**src/rtl/regfile_pkg.sv**
```systemverilog
// Shared defaults for the multiport register file and its busy scoreboard.
package regfile_pkg;

  localparam int DATA_W_DEF = 32;
  localparam int ADDR_W_DEF = 5;
  localparam int NUM_RD_DEF = 2;

  function automatic int depth_of(input int addr_w);
    return 1 << addr_w;
  endfunction

endpackage

```
**src/rtl/regfile_scoreboard.sv**
```systemverilog
// Per-register busy flags: a new producer sets, write-back clears, set beats clear.
module regfile_scoreboard
  import regfile_pkg::*;
#(
  parameter int ADDR_W   = ADDR_W_DEF,
  parameter int NUM_RD   = NUM_RD_DEF,
  parameter int ZERO_REG = 1
) (
  input  logic                     clk,
  input  logic                     rst_n,
  input  logic [NUM_RD*ADDR_W-1:0] adr,
  input  logic [ADDR_W-1:0]        awr,
  input  logic                     wr_en,
  input  logic                     set_busy,
  input  logic [ADDR_W-1:0]        adr_busy,
  output logic [NUM_RD-1:0]        busy
);

  localparam int DEPTH    = depth_of(ADDR_W);
  localparam bit HAS_ZERO = (ZERO_REG != 0);

  logic [DEPTH-1:0] busy_q;
  logic [DEPTH-1:0] busy_d;

  // Register 0 never has a producer when it is hard-wired to zero.
  always_comb begin
    busy_d = busy_q;
    for (int r = 0; r < DEPTH; r++) begin
      if (HAS_ZERO && r == 0) begin
        busy_d[r] = 1'b0;
      end else if (set_busy && adr_busy == ADDR_W'(r)) begin
        busy_d[r] = 1'b1;
      end else if (wr_en && awr == ADDR_W'(r)) begin
        busy_d[r] = 1'b0;
      end
    end
  end

  always_ff @(posedge clk or negedge rst_n) begin
    if (!rst_n) begin
      busy_q <= '0;
    end else begin
      busy_q <= busy_d;
    end
  end

  // A write retiring this cycle releases the operand: the bypass supplies it.
  for (genvar k = 0; k < NUM_RD; k++) begin : g_lookup
    logic [ADDR_W-1:0] rd_adr;
    assign rd_adr  = adr[k*ADDR_W +: ADDR_W];
    assign busy[k] = busy_q[rd_adr] & ~(wr_en && awr == rd_adr);
  end

endmodule

```
**src/rtl/regfile_multiport.sv**
```systemverilog
// Register array with NUM_RD registered read ports, write-to-read bypass and busy scoreboard.
module regfile_multiport
  import regfile_pkg::*;
#(
  parameter int DATA_W   = DATA_W_DEF,
  parameter int ADDR_W   = ADDR_W_DEF,
  parameter int NUM_RD   = NUM_RD_DEF,
  parameter int ZERO_REG = 1
) (
  input  logic                     Clk,
  input  logic                     Rst_n,
  input  logic [NUM_RD*ADDR_W-1:0] Adr,
  output logic [NUM_RD*DATA_W-1:0] Dout,
  output logic [NUM_RD-1:0]        Busy,
  input  logic [ADDR_W-1:0]        Awr,
  input  logic [DATA_W-1:0]        Din,
  input  logic                     WrEn,
  input  logic                     SetBusy,
  input  logic [ADDR_W-1:0]        AdrBusy
);

  localparam int DEPTH    = depth_of(ADDR_W);
  localparam bit HAS_ZERO = (ZERO_REG != 0);

  logic [DATA_W-1:0] mem [DEPTH];
  logic              wr_ok;

  assign wr_ok = WrEn && !(HAS_ZERO && Awr == '0);

  always_ff @(posedge Clk or negedge Rst_n) begin
    if (!Rst_n) begin
      for (int r = 0; r < DEPTH; r++) begin
        mem[r] <= '0;
      end
    end else if (wr_ok) begin
      mem[Awr] <= Din;
    end
  end

  // Zero register first, then same-cycle bypass, then the stored value.
  for (genvar k = 0; k < NUM_RD; k++) begin : g_rd
    logic [ADDR_W-1:0] rd_adr;
    logic [DATA_W-1:0] rd_q;

    assign rd_adr = Adr[k*ADDR_W +: ADDR_W];

    always_ff @(posedge Clk or negedge Rst_n) begin
      if (!Rst_n) begin
        rd_q <= '0;
      end else if (HAS_ZERO && rd_adr == '0) begin
        rd_q <= '0;
      end else if (WrEn && Awr == rd_adr) begin
        rd_q <= Din;
      end else begin
        rd_q <= mem[rd_adr];
      end
    end

    assign Dout[k*DATA_W +: DATA_W] = rd_q;
  end

  regfile_scoreboard #(
    .ADDR_W  (ADDR_W),
    .NUM_RD  (NUM_RD),
    .ZERO_REG(ZERO_REG)
  ) u_scoreboard (
    .clk     (Clk),
    .rst_n   (Rst_n),
    .adr     (Adr),
    .awr     (Awr),
    .wr_en   (WrEn),
    .set_busy(SetBusy),
    .adr_busy(AdrBusy),
    .busy    (Busy)
  );

endmodule

```
**config.mk**
```make
export PLATFORM = asap7
export DESIGN_NAME = regfile_multiport
export DESIGN_NICKNAME = d
export VERILOG_FILES = /design/src/rtl/regfile_pkg.sv /design/src/rtl/regfile_scoreboard.sv /design/src/rtl/regfile_multiport.sv
export SDC_FILE = /design/constraint.sdc
export NUM_CORES = 2
export LEC_CHECK = 0
export BUFFER_PORTS_ARGS = -buffer_cell BUFx2_ASAP7_75t_R
export CAP_MARGIN = 5
export CORE_ASPECT_RATIO = 0.75
export CORE_UTILIZATION = 35
export CORNER = BC
export CTS_CLUSTER_SIZE = 16
export DETAILED_ROUTE_END_ITERATION = 8
export PLACE_DENSITY = 0.53
export SYNTH_ARGS = -nofsm -noshare
export SYNTH_HDL_FRONTEND = slang
export SYNTH_HIERARCHICAL = 1
export SYNTH_MINIMUM_KEEP_SIZE = 0
export SYNTH_SLANG_ARGS = --single-unit
```
**constraint.sdc**
```tcl
# times in ps, capacitances in fF
create_clock -name Clk -period 200 [get_ports Clk]
set_input_delay 10 -clock Clk [delete_from_list [all_inputs] [get_ports Clk]]
set_output_delay 10 -clock Clk [all_outputs]
set_load 0.5 [all_outputs]
```
==> flow_metrics.env <==
export IMPL_yosys_cell_types_count=47
export IMPL_dp_slack_ps=-43.8
export IMPL_post_synthesis_cell_count=7396
export IMPL_worst_case_register_to_register_setup_slack_ps=4
export IMPL_worst_slew_pin_slew_ps=212
export IMPL_cts_sink_count=1087
export IMPL_outcome="finished with violations"
export IMPL_violations="setup timing"
export IMPL_die_height_um=47.9
export IMPL_area_of_the_mapped_netlist_um2=983
export IMPL_grt_setup_unrepaired="yes"
export IMPL_tritoncts_num_buffers=78
export IMPL_area_growth_syn_to_layout_pct=17.9
export IMPL_cp_start_kind="flop"
export IMPL_dieArea_um2=3030
export IMPL_crit_path_from="u_scoreboard/busy_q[7]"
export IMPL_vias=83600
export IMPL_cp_slowest_stage_delay_ps=54
export IMPL_total_of_flip_flops_plus_latches_after_synthesis=1087
export IMPL_syn_area_per_cell_um2=0.133
export IMPL_setup_worst_path_end="Busy[1]"
export IMPL_start_util_pct=35.3
export IMPL_fin_skew_ps=11.8
export IMPL_cts_htree_levels=3
export IMPL_leakage_nw=629
export IMPL_worstRegToRegCells=6
export IMPL_first_global_vias=67900
export IMPL_dp_cells=9303
export IMPL_fmaxAchievable_mhz=3440
export IMPL_detailedRoute_firstIterationViolations=2532
export IMPL_final_report_setup_violation_count=2
export IMPL_die_width_um=63.2
export IMPL_multiInputGateArea_um2=492
export IMPL_tritoncts="built"
export IMPL_post_cts_setup_buffers=0
export IMPL_gp_routability_congestion=0.614
export IMPL_final_min_clock_period_ps=291
export IMPL_port_buffers=121
export IMPL_timing_rr_start="mem[832]"
export IMPL_floorplan_core_area_um2=2790
export IMPL_worstPathRequired_ps=190
export IMPL_grt_total_usage_pct=14.0
export IMPL_clockRootBuffer="BUFx16f"
export IMPL_final_instance_count_excl_fill=9674
export IMPL_clk_pin_slew_worst_paths_ps=18
export IMPL_drc=0
export IMPL_fin_tns_setup_ps=-181
export IMPL_worst_skew_pair_late_latency_ps=88
export IMPL_global_route_wire_length_before_repair_mm=50.0
export IMPL_vias_per_cell=8.64
export IMPL_final_antenna_net_count=0
export IMPL_dp_hpwl_mm=26.2
export IMPL_endpoint_kind="output port"
export IMPL_cp_arrival_ps=281
export IMPL_ir_worst_vdd_v=0.0143
export IMPL_layout_drive_gt1_share_pct=30.5
export IMPL_core_rowCount=169
export IMPL_yosys_warnings=33
export IMPL_wl_m3_mm=17.0
export IMPL_worst_path_most_repeated_cell="OA211x2"
export IMPL_fillerInstances=13700
export IMPL_detailroute_wirelength_m4_mm=5.11
export IMPL_max_cap_violations=0
export IMPL_report_final_hold_viol_count=0
export IMPL_nets_finish=9214
export IMPL_relSlewSlack_pct=33.8
export IMPL_critical_path_reg2reg_endpoint="g_rd[0].rd_q[0]"
export IMPL_synth_sequential_area_ratio_pct=41.9
export IMPL_worst_path_max_fanout=3
export IMPL_maxSlewViolCount=0
export IMPL_worstHoldStart="WrEn"
export IMPL_grt_remaining_overflow=0
export IMPL_wirelength_mm=36.8
export IMPL_post_route_worst_setup_slack_ps=-90.6
export IMPL_cts_path_max_buffers=3
export IMPL_drt_pass1_iterations=5
export IMPL_final_min_period_over_clock_period_pct=145
export IMPL_grt_max_degree=79
export IMPL_sequential_cell_area_in_the_final_layout_um2=412
export IMPL_critical_path_slowest_cell="DFFASRHQNx1"
export IMPL_wl_per_cell_um=3.80
export IMPL_n_antenna_cell=0
export IMPL_io_pins=122
export IMPL_postLayoutCoreUtil_pct=41.6
export IMPL_path_cells="NAND2x1 -> OA211x2 -> OR3x1 -> OA211x2 -> OR3x1 -> OA211x2 -> BUFx3"
export IMPL_holdCritPathClass="in2reg"
export IMPL_timing_worst_setup_path_type="reg2out"
export IMPL_pwr_density_cell_nw_per_um2=26200
export IMPL_routedLengthm2_mm=13.8
export IMPL_power_total_mw=30.4
## placed cells by master, fill, tap and decap left out, drive strengths merged, types with 2 or more instances in the layout
master,instances
AND2,300
OR5,7
OR4,47
AO221,72
AO211,7
AO31,3
AOI211,39
OA31,24
OAI21,93
INV,539
NOR2,1048
AND3,92
AO22,17
OR3,179
BUF,1402
OR2,87
OA211,713
AO21,1309
AO33,8
OA21,153
AOI22,43
AND4,11
OA33,42
OAI22,3
XNOR2,6
DFFASRHQN,1087
AO222,8
AOI221,13
NAND2,682
TIEHI,1087
OA222,4
NAND3,2
AO32,23
CKINVDC,2
AOI21,3
XOR2,7
## sequential cells by signal, summed over array words and instances, names as in the netlist
name,cells
mem,992
g_rd.rd_q,64
u_scoreboard/busy_q,31
## synthesized netlist by cell type (all sizes together)
cell type     n  share of area, %
OA33         42              0.62
OA21        153               1.6
NOR3          1             0.016
AOI22        43              0.64
XNOR2         6             0.099
AO222         8              0.14
NAND2       682               6.1
AO211         7              0.17
OR2          87              0.77
BUF         723               5.7
AND4         11              0.11
AOI221       13              0.27
AO31          3             0.071
AND5          1             0.012
AOI211       39              0.69
XOR2          7              0.11
NOR2       1048               9.4
OR5           7             0.083
OAI21        93               1.1
AO21       1309                12
NAND3         2             0.033
DFFASRHQN  1087                42
AO22         17              0.23
AO32         23              0.27
AND2        300               2.7
OR4          47              0.49
AO33          8              0.12
OA22          1             0.015
TIEHI         2            0.0089
OAI22         3             0.044
OA222         4             0.071
AOI21         3             0.036
OA211       713               8.5
AND3         92              0.82
AO221        72               1.1
INV         536               2.4
OR3         179               1.6
OA31         24              0.53
## cell families after synthesis
kind of cell	Yosys count	share of synthesized area [%]
AO/OA/AOI/OAI	2578	27.8
XOR/XNOR	13	0.214
buffers and inverters	1259	8.04
flip-flops	1087	41.9
other	2	0.00890
AND/OR/NAND/NOR	2457	22.0
## what timing repair did
item,in CTS,in global routing
endpoints found under the hold margin,2168,0
hold buffers,284,0
resized for setup,20,0
pin swaps,1,1
endpoints found under the setup margin,18,2
## worst min path at each step
stage / end / cells past startpoint
after floorplan: g_rd[0].rd_q[0] / 0
after global placement: mem[143] / 2
after detailed placement: mem[143] / 2
after CTS: g_rd[1].rd_q[22] / 7
after global routing: u_scoreboard/busy_q[19] / 9
final: u_scoreboard/busy_q[21] / 7
## report_power, final
part	internal (mW)	switching (mW)
clock network	5.47	3.23
logic	5.22	4.13
registers	10.2	2.16
## cell type report
class                      instances  area share [%]
multi-input combinational       5048            42.5
sequential                      1087            35.6
timing repair buffer            1320            11.4
tie                             1087            4.10
clock buffer                      82            3.08
inverter                         536            2.04
tap                              509            1.28
clock inverter                     5          0.0943
## layer usage
layer,up-vias,part of all wire (%),track usage (%)
M1,27600,-,-
M3,6993,46,27.1
M4,523,14,4.96
M5,8,2.2,1.96
M7,-,0.035,0.0434
M2,48400,38,34.7
M6,2,0.011,0
## through the flow
step	instance area [µm²]	hold WS (ps)
2_1_floorplan	1030	-6.90
3_3_place_gp	1100	34.2
3_5_place_dp	1100	34.8
4_1_cts	1160	0.226
5_1_grt	1160	11.6
6_report	1160	18.8
## worst max-delay path, delay by kind of cell, from the launching register on
kind                   cells  cell delay [ps]
DFF                        1               54
buffers and inverters      1               13
AOI/OAI and AO/OA          3               79
and+or+nand+nor            3               49
Note: power is estimated with default switching activity, not from simulation.
